$ cat src/rtl/fp_pkg.sv
// Shared definitions for the FP add/sub result stage: status bit positions,
// rounding modes and the operand classification used by the override logic.
package fp_pkg;

    // Bit positions inside the 8-bit status word; unlisted bits are always 0.
    localparam int ST_ZERO    = 0;
    localparam int ST_INF     = 1;
    localparam int ST_INVALID = 2;
    localparam int ST_HUGE    = 4;

    // Rounding mode encoding on in_rnd.
    typedef enum logic [2:0] {
        RND_RNE = 3'd0,
        RND_RTZ = 3'd1,
        RND_RUP = 3'd2,
        RND_RDN = 3'd3
    } rnd_mode_e;

    // Operand class derived from the exponent and fraction fields.
    typedef enum logic [2:0] {
        ZERO = 3'd0,
        SUBN = 3'd1,
        NORM = 3'd2,
        INF  = 3'd3,
        QNAN = 3'd4,
        SNAN = 3'd5
    } fp_class_e;

endpackage

$ cat src/rtl/fp_operand_class.sv
// Combinational operand classifier: exponent/fraction fields -> fp_class_e.
// A NaN is quiet when the fraction MSB is set, signalling otherwise.
module fp_operand_class
    import fp_pkg::*;
#(
    parameter int P_EXP  = 5,
    parameter int P_FRAC = 10
) (
    input  logic [P_EXP-1:0]  exp,
    input  logic [P_FRAC-1:0] frac,
    output fp_class_e         cls
);

    // Decode the class from the all-ones / all-zeros exponent patterns.
    always_comb begin
        cls = NORM;
        if (&exp) begin
            if (frac == '0)
                cls = INF;
            else if (frac[P_FRAC-1])
                cls = QNAN;
            else
                cls = SNAN;
        end else if (exp == '0) begin
            cls = (frac == '0) ? ZERO : SUBN;
        end
    end

endmodule

$ cat src/rtl/fp_addsub_result_stage.sv
// Registered result stage behind the FP add/sub datapath. Applies the
// NaN / Inf / overflow / signed-zero overrides to the raw adder result,
// encodes the status word and presents it on a valid/ready stream with
// one cycle of latency.
// Build option: define FP_ADDSUB_RESULT_SKID_EN for a 2-entry skid buffer
// with a registered in_ready; otherwise a single register with a
// combinational in_ready.
module fp_addsub_result_stage
    import fp_pkg::*;
#(
    parameter int P_EXP  = 5,
    parameter int P_FRAC = 10,
    parameter int P_WORD = 1 + P_EXP + P_FRAC
) (
    input  logic              clk,
    input  logic              rst_n,
    input  logic              in_valid,
    output logic              in_ready,
    input  logic [2:0]        in_rnd,
    input  logic              in_op,
    input  logic [P_WORD-1:0] in_a,
    input  logic [P_WORD-1:0] in_b,
    input  logic [P_WORD-1:0] in_z_raw,
    output logic              out_valid,
    input  logic              out_ready,
    output logic [P_WORD-1:0] out_z,
    output logic [7:0]        out_status
);

    localparam logic [P_EXP-1:0]  EXP_ONES  = '1;
    localparam logic [P_FRAC-1:0] FRAC_ZERO = '0;
    localparam logic [P_FRAC-1:0] QNAN_FRAC = {1'b1, {(P_FRAC-1){1'b0}}};

    fp_class_e         a_cls;
    fp_class_e         b_cls;
    logic              a_sign;
    logic              b_eff;
    logic              eff_sub;
    logic              a_nan;
    logic              b_nan;
    logic              a_inf;
    logic              b_inf;
    logic [P_EXP-1:0]  zr_exp;
    logic [P_FRAC-1:0] zr_frac;
    logic [P_WORD-1:0] nxt_z;
    logic [7:0]        nxt_status;
    logic              accept;
    logic              xfer;

    fp_operand_class #(.P_EXP(P_EXP), .P_FRAC(P_FRAC)) u_class_a (
        .exp  (in_a[P_WORD-2 -: P_EXP]),
        .frac (in_a[P_FRAC-1:0]),
        .cls  (a_cls)
    );

    fp_operand_class #(.P_EXP(P_EXP), .P_FRAC(P_FRAC)) u_class_b (
        .exp  (in_b[P_WORD-2 -: P_EXP]),
        .frac (in_b[P_FRAC-1:0]),
        .cls  (b_cls)
    );

    assign a_sign  = in_a[P_WORD-1];
    assign b_eff   = in_b[P_WORD-1] ^ in_op;
    assign eff_sub = a_sign ^ b_eff;
    assign a_nan   = (a_cls == QNAN) || (a_cls == SNAN);
    assign b_nan   = (b_cls == QNAN) || (b_cls == SNAN);
    assign a_inf   = (a_cls == INF);
    assign b_inf   = (b_cls == INF);
    assign zr_exp  = in_z_raw[P_WORD-2 -: P_EXP];
    assign zr_frac = in_z_raw[P_FRAC-1:0];

    // Special-case override mux and status encode; first matching case wins.
    // NOTE: every output of a combinational block gets a default first so no latch is inferred.
    always_comb begin
        nxt_z      = in_z_raw;
        nxt_status = '0;
        if (a_nan || b_nan) begin
            nxt_z                  = {1'b0, EXP_ONES, QNAN_FRAC};
            nxt_status[ST_INVALID] = (a_cls == SNAN) || (b_cls == SNAN);
        end else if (a_inf && b_inf && eff_sub) begin
            nxt_z                  = {1'b0, EXP_ONES, QNAN_FRAC};
            nxt_status[ST_INVALID] = 1'b1;
        end else if (a_inf || b_inf) begin
            nxt_z              = {(a_inf ? a_sign : b_eff), EXP_ONES, FRAC_ZERO};
            nxt_status[ST_INF] = 1'b1;
        end else if (zr_exp == EXP_ONES) begin
            nxt_z               = {in_z_raw[P_WORD-1], EXP_ONES, FRAC_ZERO};
            nxt_status[ST_INF]  = 1'b1;
            nxt_status[ST_HUGE] = 1'b1;
        end else if ((zr_exp == '0) && (zr_frac == '0)) begin
            nxt_z               = '0;
            nxt_z[P_WORD-1]     = (a_sign == b_eff) ? a_sign : (in_rnd == RND_RDN);
            nxt_status[ST_ZERO] = 1'b1;
        end
    end

    assign accept = in_valid & in_ready;
    assign xfer   = out_valid & out_ready;

`ifdef FP_ADDSUB_RESULT_SKID_EN

    logic              skid_full;
    logic [P_WORD-1:0] skid_z;
    logic [7:0]        skid_status;

    // in_ready comes straight from a flop, so out_ready never reaches it combinationally.
    assign in_ready = ~skid_full;

    // Main register plus skid entry: new beats park in the skid when the main slot stalls.
    // NOTE: sequential state uses non-blocking assignments so all flops update from pre-edge values.
    always_ff @(posedge clk) begin
        if (!rst_n) begin
            out_valid   <= 1'b0;
            out_z       <= '0;
            out_status  <= '0;
            skid_full   <= 1'b0;
            skid_z      <= '0;
            skid_status <= '0;
        end else if (skid_full) begin
            if (xfer) begin
                out_z      <= skid_z;
                out_status <= skid_status;
                if (accept) begin
                    skid_z      <= nxt_z;
                    skid_status <= nxt_status;
                end else begin
                    skid_full <= 1'b0;
                end
            end
        end else if (accept) begin
            if (!out_valid || xfer) begin
                out_valid  <= 1'b1;
                out_z      <= nxt_z;
                out_status <= nxt_status;
            end else begin
                skid_full   <= 1'b1;
                skid_z      <= nxt_z;
                skid_status <= nxt_status;
            end
        end else if (xfer) begin
            out_valid <= 1'b0;
        end
    end

`else

    // Single register: ready whenever the slot is empty or being drained this cycle.
    assign in_ready = ~out_valid | out_ready;

    // Load on accept (also covers reload during a transfer); clear valid on a bare transfer.
    always_ff @(posedge clk) begin
        if (!rst_n) begin
            out_valid  <= 1'b0;
            out_z      <= '0;
            out_status <= '0;
        end else if (accept) begin
            out_valid  <= 1'b1;
            out_z      <= nxt_z;
            out_status <= nxt_status;
        end else if (xfer) begin
            out_valid <= 1'b0;
        end
    end

`endif

endmodule

$ cat config.mk
export PLATFORM = asap7
export DESIGN_NAME = fp_addsub_result_stage
export DESIGN_NICKNAME = d
export VERILOG_FILES = /design/src/rtl/fp_pkg.sv /design/src/rtl/fp_operand_class.sv /design/src/rtl/fp_addsub_result_stage.sv
export SDC_FILE = /design/constraint.sdc
export NUM_CORES = 1
export LEC_CHECK = 0
export ABC_CLOCK_PERIOD_IN_PS = 240
export BUFFER_PORTS_ARGS = -buffer_cell BUFx2_ASAP7_75t_R
export CORE_ASPECT_RATIO = 1.75
export CORE_UTILIZATION = 46
export CORNER = BC
export DETAILED_ROUTE_END_ITERATION = 10
export GPL_TIMING_DRIVEN = 0
export PLACE_DENSITY = 0.88
export SETUP_SLACK_MARGIN = 30.0
export SLEW_MARGIN = 30
export SYNTH_ARGS = -nofsm -noshare
export SYNTH_HDL_FRONTEND = slang
export SYNTH_HIERARCHICAL = 1
export SYNTH_MINIMUM_KEEP_SIZE = 0
export SYNTH_SLANG_ARGS = --single-unit
$ cat constraint.sdc
# times in ps, capacitances in fF
create_clock -name clk -period 240 [get_ports clk]
set_input_delay 48 -clock clk [delete_from_list [all_inputs] [get_ports clk]]
set_output_delay 48 -clock clk [all_outputs]
set_load 0.5 [all_outputs]
==> results.tsv, run 1 <==
stage	metric	value	unit
worst_setup_path	Worst Path Max Fanout	9	
timing	Clock Skew	1.92	ps
timing	RSZ-0062 raised after global routing	false	
timing	# setup viols final	0	
clock_tree	root buffer cell	BUFx2	
layout	commonest non-fill, non-tap cell in the layout	BUFx2	
logic_synthesis	Post-Synthesis Cells	151	
detailed_routing	number of remaining DRC errors	0	
detailed_routing	via count of the routed design	1636	
detailed_routing	routed wire length	425	microns
clock_tree	H-tree depth	1	
clock_tree	post-CTS resize count	0	
timing	period utilisation layout	85.3	%
layout	Final Cell Area	26.5	sq um
pwr	Worst IR Drop VDD	5.55	mV
grt	global-route wire length before repair	687	microns
pwr	sequential share of power	45.5	%
detailed_routing	DRT Pass-1 Iters	2	
logic_synthesis	Synth area leader	DFFHQNx1	
logic_synthesis	Syn Area/Cell	0.122	sq um
clock_tree	Inserted Clock Buffers	3	
clock_tree	# Post-CTS Setup Buffers	0	
die	Die Wd	6.79	microns
min_path	worst hold path class	in -> reg	
logic_synthesis	top post-synthesis cells by area	DFFHQNx1 (33%), INVx1 (7.6%), OA21x2 (6.6%), AO32x1 (6.3%), AND2x2 (6.2%)	
detailed_routing	Wirelength per Cell	1.44	microns
die	Core Area	38.5	sq um
die	# rows	30	
clock_tree	# hold bufs at CTS	0	
layout	nets	292	
clock_tree	clock sink total	21	
logic_synthesis	register area share after synthesis	33.1	%
logic_synthesis	mapped cell area	18.5	sq um
clock_tree	clock buffer depth	2	
logic_synthesis	Ys Warns	34	
layout	share of layout cells above drive strength 1	59.1	%
pwr	Clk network pwr share	27.2	%
detailed_routing	Final ANT Viol Nets	0	
die	# IOs	82	
placement	HPWL after detailed placement	385	microns
clock_tree	Clk Latency, worst-skew pair	34	ps
clock_tree	CTS tree	done	
grt	gr ovfl total	0	
grt	Total GRT Usage	7.56	%
die	die area	70.5	sq um
timing	setup TNS	0	ps
layout	diode count	0	
grt	vias in the first global route	1767	
grt	largest net degree at the start of global routing	13	
logic_synthesis	Yosys cell types	30	
timing	Worst slew margin	88.3	%
layout	fillcell total	213	
placement	Placer Congestion	0.521	
placement	placed inst area	26.1	sq um
pwr	P_sw	80.9	uW
pwr	Comb pwr share	27.2	%
layout	Syn-to-layout area delta	43.5	%
detailed_routing	Initial DRC Count	26	
die	Starting Density	48.0	%
die	chip height	10.4	microns
pwr	Int Pwr	236	uW
layout	most frequent cells in the layout	BUFx2 (88), INVx1 (31), DFFHQNx1 (21)	
timing	min Tclk post-route	205	ps
pwr	PD cells	11900	nW/um^2
pwr	Lkg Pwr	15.5	nW
timing	Slew Viols, Final	0	
job	Max Cap Viol	0	
worst_setup_path	worst setup path category	in -> reg	
timing	Final Hold Viols	0	
worst_setup_path	CP Launch Type	input pin	
worst_setup_path	Crit. End Element	register	
timing	worst slew pin tran	37.3	ps
clock_tree	Clock Pin Slew Worst Setup and Hold Paths	27	ps
outcome	outcome	completed	
worst_setup_path	Crit path required time	267	ps
placement	I/O Buffers	77	
timing	Fmax	4880	MHz
pwr	sw frac	25.6	%
logic_synthesis	Seq cells post-synth	21	
logic_synthesis	top-area cell type share of the netlist area	33.1	%
detailed_routing	vias per inst	5.55	
worst_setup_path	worst path arrival time	232	ps
through the flow:
step | hold WS, ps | util [%] | power (mW) | setup WS (ps) | std cells
2_1_floorplan | 45.1 | - | 0.197 | 16.9 | 154
3_3_place_gp | 45.4 | 67.7 | 0.235 | -4.58 | 291
3_5_place_dp | 46.0 | 67.7 | 0.236 | -6.01 | 291
4_1_cts | 27.4 | 68.9 | 0.318 | 36.1 | 295
5_1_grt | 25.4 | 68.9 | 0.327 | 33.8 | 295
6_report | 27.8 | 68.9 | 0.317 | 35.2 | 295
final timing paths:
kind | start | to | slack (ps) | cells past startpoint
setup / recovery | in_b[9] | out_z[5] | 35 | 8
hold / removal | in_z_raw[10] | out_z[10] | 28 | 2
setup reg to reg | out_valid | out_z[5] | 73 | 5
hold reg to reg | out_z[15] | out_z[15] | 47 | 2
synth_stat cells, drive strengths merged:
master   n
AND2    13
MAJ      1
XNOR2    2
OA31     2
AND5     3
OR5      1
AND3     4
OA211    3
OA21    12
AO21     1
NOR2     8
AO31     1
BUF      8
AO221    1
AO32    10
OR2      3
AO211    1
INV     32
AOI21    1
DFFHQN  21
AO22     2
OR4     10
OR3      4
OAI22    2
OAI21    2
TIELO    1
AO33     2
layout make-up:
cell class	count	area (sq um)	share of cell area (%)
Multi-Input combinational cell	89	10.4	39.2
Sequential cell	21	6.12	23.1
Timing Repair Buffer	77	5.61	21.2
Tap cell	60	1.75	6.60
Inverter	32	1.41	5.34
Buffer	8	0.583	2.20
Clock buffer	4	0.452	1.71
Tie cell	4	0.175	0.660
power by group through the flow:
stage	clock network, mW	logic [mW]	registers [mW]
5_1_grt	0.0916	0.0903	0.145
6_report	0.0863	0.0862	0.144
2_1_floorplan	0	0.0483	0.149
3_3_place_gp	0	0.0855	0.149
4_1_cts	0.0866	0.0868	0.144
3_5_place_dp	0	0.0866	0.149
worst max-delay path: stages:
cell	delay, ps
BUFx2	12
OR4x1	31
OR3x1	22
AO22x2	20
AO33x2	34
OR2x2	24
NOR2x2	15
AO32x1	22
metal layers:
layer	routed length [microns]	global-route usage [%]	share of wire [%]
M7	0	0	0
M6	0	0	0
M5	34	4.12	8.0
M4	56	4.71	13
M3	210	16.0	49
M2	123	11.8	29
sequential cells by signal (all words and copies together), names as in the netlist:
register    cells
out_valid       1
out_z          16
out_status      4
logic make-up after synthesis:
family / count (synthesis) / synth area share [%]
adders and majority gates: 1 / 0.710
other: 1 / 0.237
and+or+nand+nor: 46 / 25.8
buffers and inverters: 40 / 10.7
xor gates and xnor gates: 2 / 1.74
AOI/OAI and AO/OA: 40 / 27.6
DFF: 21 / 33.1
No activity file was read; power rests on OpenSTA's default activity.
==> inputs of run 2 (changes only) <==
- CORE_UTILIZATION: 46 -> 45
- PLACE_DENSITY: 0.88 -> 0.87
- SYNTH_HIERARCHICAL: 1 -> default
- SYNTH_MINIMUM_KEEP_SIZE: 0 -> default
==> results.tsv, run 2 <==
stage	metric	value	unit
layout	commonest non-fill, non-tap cell in the layout	BUFx2	
clock_tree	clock sink total	21	
detailed_routing	DRT Pass-1 Iters	2	
worst_setup_path	Crit. End Element	register	
clock_tree	Clock Pin Slew Worst Setup and Hold Paths	25	ps
detailed_routing	Final ANT Viol Nets	0	
layout	max reg flops	16	
grt	grt M2 use	13.0	%
worst_setup_path	Worst Path Max Fanout	3	
logic_synthesis	top post-synthesis cells by area	DFFHQNx1 (34%), AND2x2 (7.4%), AO22x1 (7.4%), INVx1 (6.9%), OR3x1 (4.9%)	
logic_synthesis	top-count cell post-synth	INVx1	
pwr	Tot Pwr	284	uW
logic_synthesis	Synth area leader	DFFHQNx1	
worst_setup_path	slowest CP cell	OR5x1	
detailed_routing	routed wire length	428	microns
detailed_routing	wl on M2	122	microns
die	# rows	30	
worst_setup_path	crit path from	in_a[1]	
layout	most frequent cells in the layout	BUFx2 (91), INVx1 (28), DFFHQNx1 (21)	
worst_setup_path	flop2flop setup slack	59	ps
timing	Fmax	5340	MHz
logic_synthesis	register area share after synthesis	34.3	%
worst_setup_path	cell mode on critical path	OR4x1	
detailed_routing	vias per inst	5.52	
die	# IOs	82	
clock_tree	# Post-CTS Setup Buffers	0	
layout	top flop regs	out_z x16, out_status x4, out_valid x1	
worst_setup_path	cell family with most CP delay	simple AND/OR/NAND/NOR gates	
grt	vias in the first global route	1650	
timing	RSZ-0062 raised after global routing	false	
clock_tree	root buffer cell	BUFx2	
grt	Total GRT Usage	7.72	%
logic_synthesis	top-area cell type share of the netlist area	34.3	%
worst_setup_path	worst r2r dst	out_z[1]	
timing	min Tclk post-route	187	ps
timing	period utilisation layout	78.0	%
logic_synthesis	Syn Area/Cell	0.118	sq um
die	die area	69.8	sq um
worst_setup_path	Bufs and invs on worst path	1	
grt	gr ovfl total	0	
pwr	Worst IR Drop VDD	4.10	mV
worst_setup_path	CP cell instances	BUFx2 > OR4x1 > OR5x1 > OR4x1 > AND3x2 > AND2x2 > AO32x1	
placement	HPWL after detailed placement	376	microns
layout	diode count	0	
logic_synthesis	asr flop ratio synth	0	%
clock_tree	clock buffer depth	2	
layout	Largest Register	out_z	
timing	Clock Skew	1.95	ps
worst_setup_path	worst r2r path cells	7	
pwr	Lkg Pwr	15.0	nW
detailed_routing	via count of the routed design	1627	
detailed_routing	Wirelength per Cell	1.45	microns
pwr	PD cells	11100	nW/um^2
timing	worst slew pin tran	38.7	ps
layout	area of the multi-input gates	9.71	sq um
logic_synthesis	mapped cell area	17.8	sq um
clock_tree	CTS tree	done	
layout	share of layout cells above drive strength 1	53.2	%
timing	Final Hold Viols	0	
timing	# setup viols final	0	
worst_setup_path	worst path arrival time	222	ps
worst_setup_path	worst setup path category	in -> reg	
clock_tree	# hold bufs at CTS	0	
grt	routing usage on M4	5.18	%
min_path	worst hold path class	in -> reg	
grt	largest net degree at the start of global routing	12	
placement	placed inst area	25.3	sq um
logic_synthesis	Yosys cell types	27	
layout	Syn-to-layout area delta	43.7	%
logic_synthesis	Synth top cells by count	INVx1 (28), DFFHQNx1 (21), AND2x2 (15)	
logic_synthesis	Ys Warns	1	
clock_tree	Clk Latency, worst-skew pair	34	ps
grt	gr busiest metal	M3	
worst_setup_path	Crit path required time	274	ps
worst_setup_path	Max stage delay on crit path	42	ps
layout	register area	6.12	sq um
job	Max Cap Viol	0	
detailed_routing	number of remaining DRC errors	0	
die	Die Wd	6.76	microns
detailed_routing	M4 Wirelength	67	microns
logic_synthesis	predominant post-synthesis flop cell	DFFHQNx1	
worst_setup_path	Crit path depth	7	
grt	global-route wire length before repair	685	microns
die	chip height	10.3	microns
clock_tree	Inserted Clock Buffers	3	
layout	Final Cell Area	25.6	sq um
grt	M3 usage	15.1	%
placement	Placer Congestion	0.523	
detailed_routing	DR WL M3	206	microns
clock_tree	H-tree depth	1	
timing	Worst slew margin	87.9	%
placement	I/O Buffers	77	
die	Core Area	38.1	sq um
logic_synthesis	Post-Synthesis Cells	151	
worst_setup_path	CP Launch Type	input pin	
clock_tree	post-CTS resize count	0	
outcome	outcome	completed	
die	Starting Density	46.9	%
detailed_routing	Initial DRC Count	16	
timing	Slew Viols, Final	0	
layout	nets	292	
worst_setup_path	worst setup path endpoint	out_z[15]	
timing	setup TNS	0	ps
worst_setup_path	RR Startpoint	out_valid	
layout	fillcell total	210	
logic_synthesis	Seq cells post-synth	21	
-- run 2: metrics by stage --
| step | instances | setup WS [ps] | hold WS (ps) | util, % |
|---|---|---|---|---|
| 2_1_floorplan | 154 | 31.7 | 40.5 | - |
| 6_report | 295 | 52.8 | 27.0 | 67.3 |
| 4_1_cts | 295 | 54.2 | 26.9 | 67.3 |
| 3_3_place_gp | 291 | 11.7 | 42.1 | 66.6 |
| 5_1_grt | 295 | 49.7 | 27.2 | 67.3 |
| 3_5_place_dp | 291 | 10.2 | 42.2 | 66.6 |
-- run 2: power by group --
| group | internal, mW | switching, mW |
|---|---|---|
| Clock | 0.0223 | 0.0396 |
| Sequential | 0.140 | 0.00237 |
| Combinational | 0.0460 | 0.0334 |
| Total | 0.209 | 0.0754 |
-- run 2: how the worst min path moves through the flow --
| stage | from | endpoint | cells after the start | slack (ps) |
|---|---|---|---|---|
| CTS | in_valid | out_valid | 3 | 27 |
| finish | in_valid | out_valid | 3 | 27 |
| global placement | out_status[2] | out_status[2] | 1 | 42 |
| global route | in_valid | out_valid | 3 | 27 |
| floorplan | out_status[2] | out_status[2] | 1 | 40 |
| detailed placement | out_status[2] | out_status[2] | 1 | 42 |
-- run 2: area by class of cell --
| cell class | instances | share of cell area (%) |
|---|---|---|
| inverter | 28 | 4.78 |
| tap | 60 | 6.83 |
| buffer | 10 | 2.85 |
| multi-input combinational | 91 | 37.9 |
| sequential | 21 | 23.9 |
| timing repair buffer | 77 | 21.9 |
| tie | 4 | 0.683 |
| clock buffer | 4 | 1.14 |
-- run 2: cell families (layout without fill, tap and decap cells) --
kind of cell	after synthesis	count (layout)	synth area share (%)
XOR/XNOR	2	2	1.80
flip-flops	21	21	34.3
other	1	4	0.245
AO/OA/AOI/OAI	29	29	19.9
AND/OR/NAND/NOR	59	59	32.1
adder cells (fa/ha/maj)	1	1	0.736
buffers and inverters	38	119	11.0
-- run 2: layer usage --
metal  share of wire [%]  vias up
M1                     -      683
M2                    29      789
M3                    48      122
M4                    16       33
M5                   7.2        0
M6                     0        0
M7                     0        -
-- run 2: worst reg2reg max path, stage delays in order (launching register included) --
cell and delay [ps]:
DFFHQNx1 41, OR2x2 18, BUFx2 17, NAND2x1 15, BUFx2 26, NOR3x1 25
AO22x1 27, AND2x2 14
==> inputs of run 3 (changes only) <==
- ABC_AREA: default -> 1
- ABC_CLOCK_PERIOD_IN_PS: 240 -> 170
- PLACE_DENSITY: 0.87 -> 0.85
- clock period: 240 -> 170 ps (I/O delays scaled with it)
==> results.tsv, run 3 <==
stage	metric	value	unit
pwr	Comb pwr share	36.8	%
logic_synthesis	asr flop ratio synth	0	%
logic_synthesis	Adder-Cell Fraction of Synth Area	0.541	%
worst_setup_path	worst r2r dst	out_z[15]	
timing	RSZ-0062 raised after global routing	true	
logic_synthesis	mapped cell area	24.2	sq um
outcome	outcome	completed	
clock_tree	clock sink total	21	
timing	period utilisation layout	93.8	%
clock_tree	Clk Latency, worst-skew pair	34	ps
detailed_routing	number of remaining DRC errors	0	
placement	Inst Count DP	352	
layout	max reg flops	16	
pwr	Worst IR Drop VDD	9.19	mV
logic_synthesis	complex-gate fraction of the synthesized area	21.9	%
grt	gr ovfl total	0	
timing	hold slack	11.1	ps
layout	Largest Register	out_z	
placement	I/O Buffers	76	
logic_synthesis	Syn Area/Cell	0.119	sq um
logic_synthesis	Yosys cell types	30	
logic_synthesis	predominant post-synthesis flop cell	DFFHQNx1	
die	Starting Density	46.6	%
timing	min Tclk post-route	159	ps
pwr	Clk network pwr share	19.0	%
worst_setup_path	flop2flop setup slack	11	ps
worst_setup_path	Worst Path Max Fanout	2	
detailed_routing	wl on M2	140	microns
logic_synthesis	top-area cell type share of the netlist area	25.3	%
logic_synthesis	top post-synthesis cells by area	DFFHQNx1 (25%), NOR2x1 (10%), NAND3x1 (7.9%), AOI21x1 (7.7%), INVx1 (5.6%)	
timing	worst slew pin tran	60.5	ps
layout	nets	356	
worst_setup_path	worst r2r path cells	8	
clock_tree	Inserted Clock Buffers	3	
worst_setup_path	slowest CP cell	DFFHQNx1	
die	Die Wd	7.55	microns
pwr	Lkg Pwr	22.0	nW
clock_tree	root buffer cell	BUFx2	
layout	fillcell total	300	
pwr	sequential share of power	44.2	%
detailed_routing	via count of the routed design	1997	
placement	Placer Congestion	0.524	
layout	most frequent cells in the layout	BUFx2 (87), INVx1 (29), DFFHQNx1 (21)	
min_path	worst min-delay path startpoint	rst_n	
logic_synthesis	top-count cell post-synth	INVx1	
detailed_routing	routed wire length	539	microns
logic_synthesis	Ys Warns	1	
min_path	worst hold path class	in -> reg	
worst_setup_path	Crit. End Element	output pin	
clock_tree	# hold bufs at CTS	0	
timing	# setup viols final	0	
min_path	Worst Hold End	out_valid	
logic_synthesis	register area share after synthesis	25.3	%
detailed_routing	vias per inst	5.41	
die	Core Area	52.1	sq um
timing	Slew Viols, Final	0	
worst_setup_path	Crit path required time	136	ps
die	chip height	11.7	microns
detailed_routing	DR WL M3	286	microns
pwr	PD cells	13300	nW/um^2
detailed_routing	Wirelength per Cell	1.46	microns
layout	Cell Count, Final, Fillers Out	369	
pwr	Tot Pwr	467	uW
worst_setup_path	worst path arrival time	125	ps
clock_tree	CTS tree	done	
timing	setup TNS	0	ps
logic_synthesis	Synth area leader	DFFHQNx1	
detailed_routing	Final ANT Viol Nets	0	
clock_tree	clock buffer depth	2	
worst_setup_path	Max stage delay on crit path	44	ps
job	Max Cap Viol	0	
grt	global-route wire length before repair	892	microns
die	die area	88.4	sq um
timing	Worst slew margin	81.1	%
layout	share of layout cells above drive strength 1	48.2	%
layout	top flop regs	out_z x16, out_status x4, out_valid x1	
worst_setup_path	cell family with most CP delay	flip-flops	
grt	largest net degree at the start of global routing	12	
logic_synthesis	Post-Synthesis Cells	203	
layout	area of the multi-input gates	16.3	sq um
grt	Total GRT Usage	7.64	%
logic_synthesis	Synth top cells by count	INVx1 (31), NOR2x1 (28), DFFHQNx1 (21), AOI21x1 (16), AO21x1 (15)	
detailed_routing	DRT Pass-1 Iters	6	
timing	Clock Skew	1.99	ps
logic_synthesis	Simple-Gate Fraction of Synth Area	39.9	%
timing	Final Hold Viols	0	
min_path	worst hold path depth	2	
layout	Syn-to-layout area delta	44.6	%
layout	commonest non-fill, non-tap cell in the layout	BUFx2	
layout	register area	6.12	sq um
pwr	sw frac	31.4	%
grt	vias in the first global route	2126	
worst_setup_path	worst setup path category	reg -> out	
logic_synthesis	post-synthesis xor/xnor area fraction	1.32	%
worst_setup_path	RR Startpoint	out_valid	
layout	diode count	0	
logic_synthesis	Seq cells post-synth	21	
clock_tree	Clock Pin Slew Worst Setup and Hold Paths	25	ps
worst_setup_path	CP Launch Type	register	
pwr	P_sw	147	uW
worst_setup_path	Bufs and invs on worst path	3	
die	# rows	35	
worst_setup_path	cell mode on critical path	BUFx6f	
timing	Fmax	6270	MHz
detailed_routing	M4 Wirelength	62	microns
die	# IOs	82	
placement	HPWL after detailed placement	461	microns
logic_synthesis	largest family of logic cells by synthesized area	simple AND/OR/NAND/NOR gates	
detailed_routing	Initial DRC Count	12	
worst_setup_path	CP cell instances	NOR2x1 > INVx2 > BUFx6f > BUFx6f	
pwr	Int Pwr	320	uW
clock_tree	H-tree depth	1	
-- run 3: cell count changes in the layout (fill, tap and decap cells not counted), moves of 8 or more --
| cell | previous run | this run |
|---|---|---|
| AND2x2 | 15 | 2 |
| AND3x1 | 4 | 14 |
| AO21x1 | 1 | 15 |
| AO22x1 | 10 | 0 |
| AOI21x1 | 2 | 16 |
| BUFx6f | 0 | 10 |
| NAND3x1 | 1 | 11 |
| NOR2x1 | 2 | 20 |
| NOR2x2 | 0 | 13 |
| OR3x1 | 10 | 0 |
| OR4x1 | 8 | 0 |
-- run 3: stage by stage --
| step | utilization (%) | cell area (sq um) | worst slack (ps) |
|---|---|---|---|
| 2_1_floorplan | - | 25.1 | 9.54 |
| 3_3_place_gp | 62.7 | 32.6 | -12.2 |
| 3_5_place_dp | 62.7 | 32.6 | -13.6 |
| 4_1_cts | 65.9 | 34.3 | 8.35 |
| 5_1_grt | 67.3 | 35.1 | 4.02 |
| 6_report | 67.3 | 35.1 | 10.6 |
-- run 3: power by group through the flow --
stage               clock [mW]  combinational [mW]  sequential (mW)
floorplan                    0              0.0937            0.213
global placement             0               0.152            0.213
CTS                     0.0885               0.167            0.206
detailed placement           0               0.154            0.214
finish                  0.0889               0.172            0.206
global route            0.0938               0.179            0.207
-- run 3: cells by family (layout without fill, tap and decap cells) --
family          Yosys count  count (layout)
other cells               1               4
xor+xnor                  2               2
compound gates           46              46
flops                    21              21
fa+ha+maj                 1               1
simple gates             86              87
buf+inv                  46             138
-- run 3: worst max-delay path by stage --
stage / slack [ps] / startpoint / endpoint / cells past startpoint
after global placement: -12 / in_a[9] / out_z[0] / 9
after floorplan: 10 / in_b[12] / out_status[4] / 9
final: 11 / out_valid / in_ready / 4
after global routing: 4 / out_valid / out_status[1] / 8
after CTS: 8 / out_valid / in_ready / 4
after detailed placement: -14 / in_a[9] / out_z[0] / 9
-- run 3: layer usage --
metal  vias to the layer above  share of wire, %  GRT usage, %
M7                           -                 0             0
M5                           0               9.1          4.41
M2                         986                26          12.0
M6                           0                 0             0
M4                          40                12          3.47
M1                         846                 -             -
M3                         125                53          17.1
-- run 3: layout make-up --
class                      count  share of cell area (%)
buffer                        12                    3.99
clock buffer                   4                   0.832
inverter                      34                    4.62
multi-input combinational    136                    46.5
sequential                    21                    17.5
tap                           70                    5.82
tie                            4                   0.499
timing repair buffer          88                    20.3
-- run 3: timing repair --
action | 4_1_cts | 5_1_grt
setup buffers | 6 | 5
endpoints found under the setup margin | 21 | 21
resized for setup | 19 | 4
pin swaps | 5 | 15
hold endpoints to repair | 0 | 0
cloned | 2 | 0
-- run 3: worst reg2reg max path: cells and delay by family, from the launching register on --
family / cells / stage delay (ps)
compound gates: 2 / 22
buf+inv: 2 / 24
flops: 1 / 44
simple gates: 4 / 59
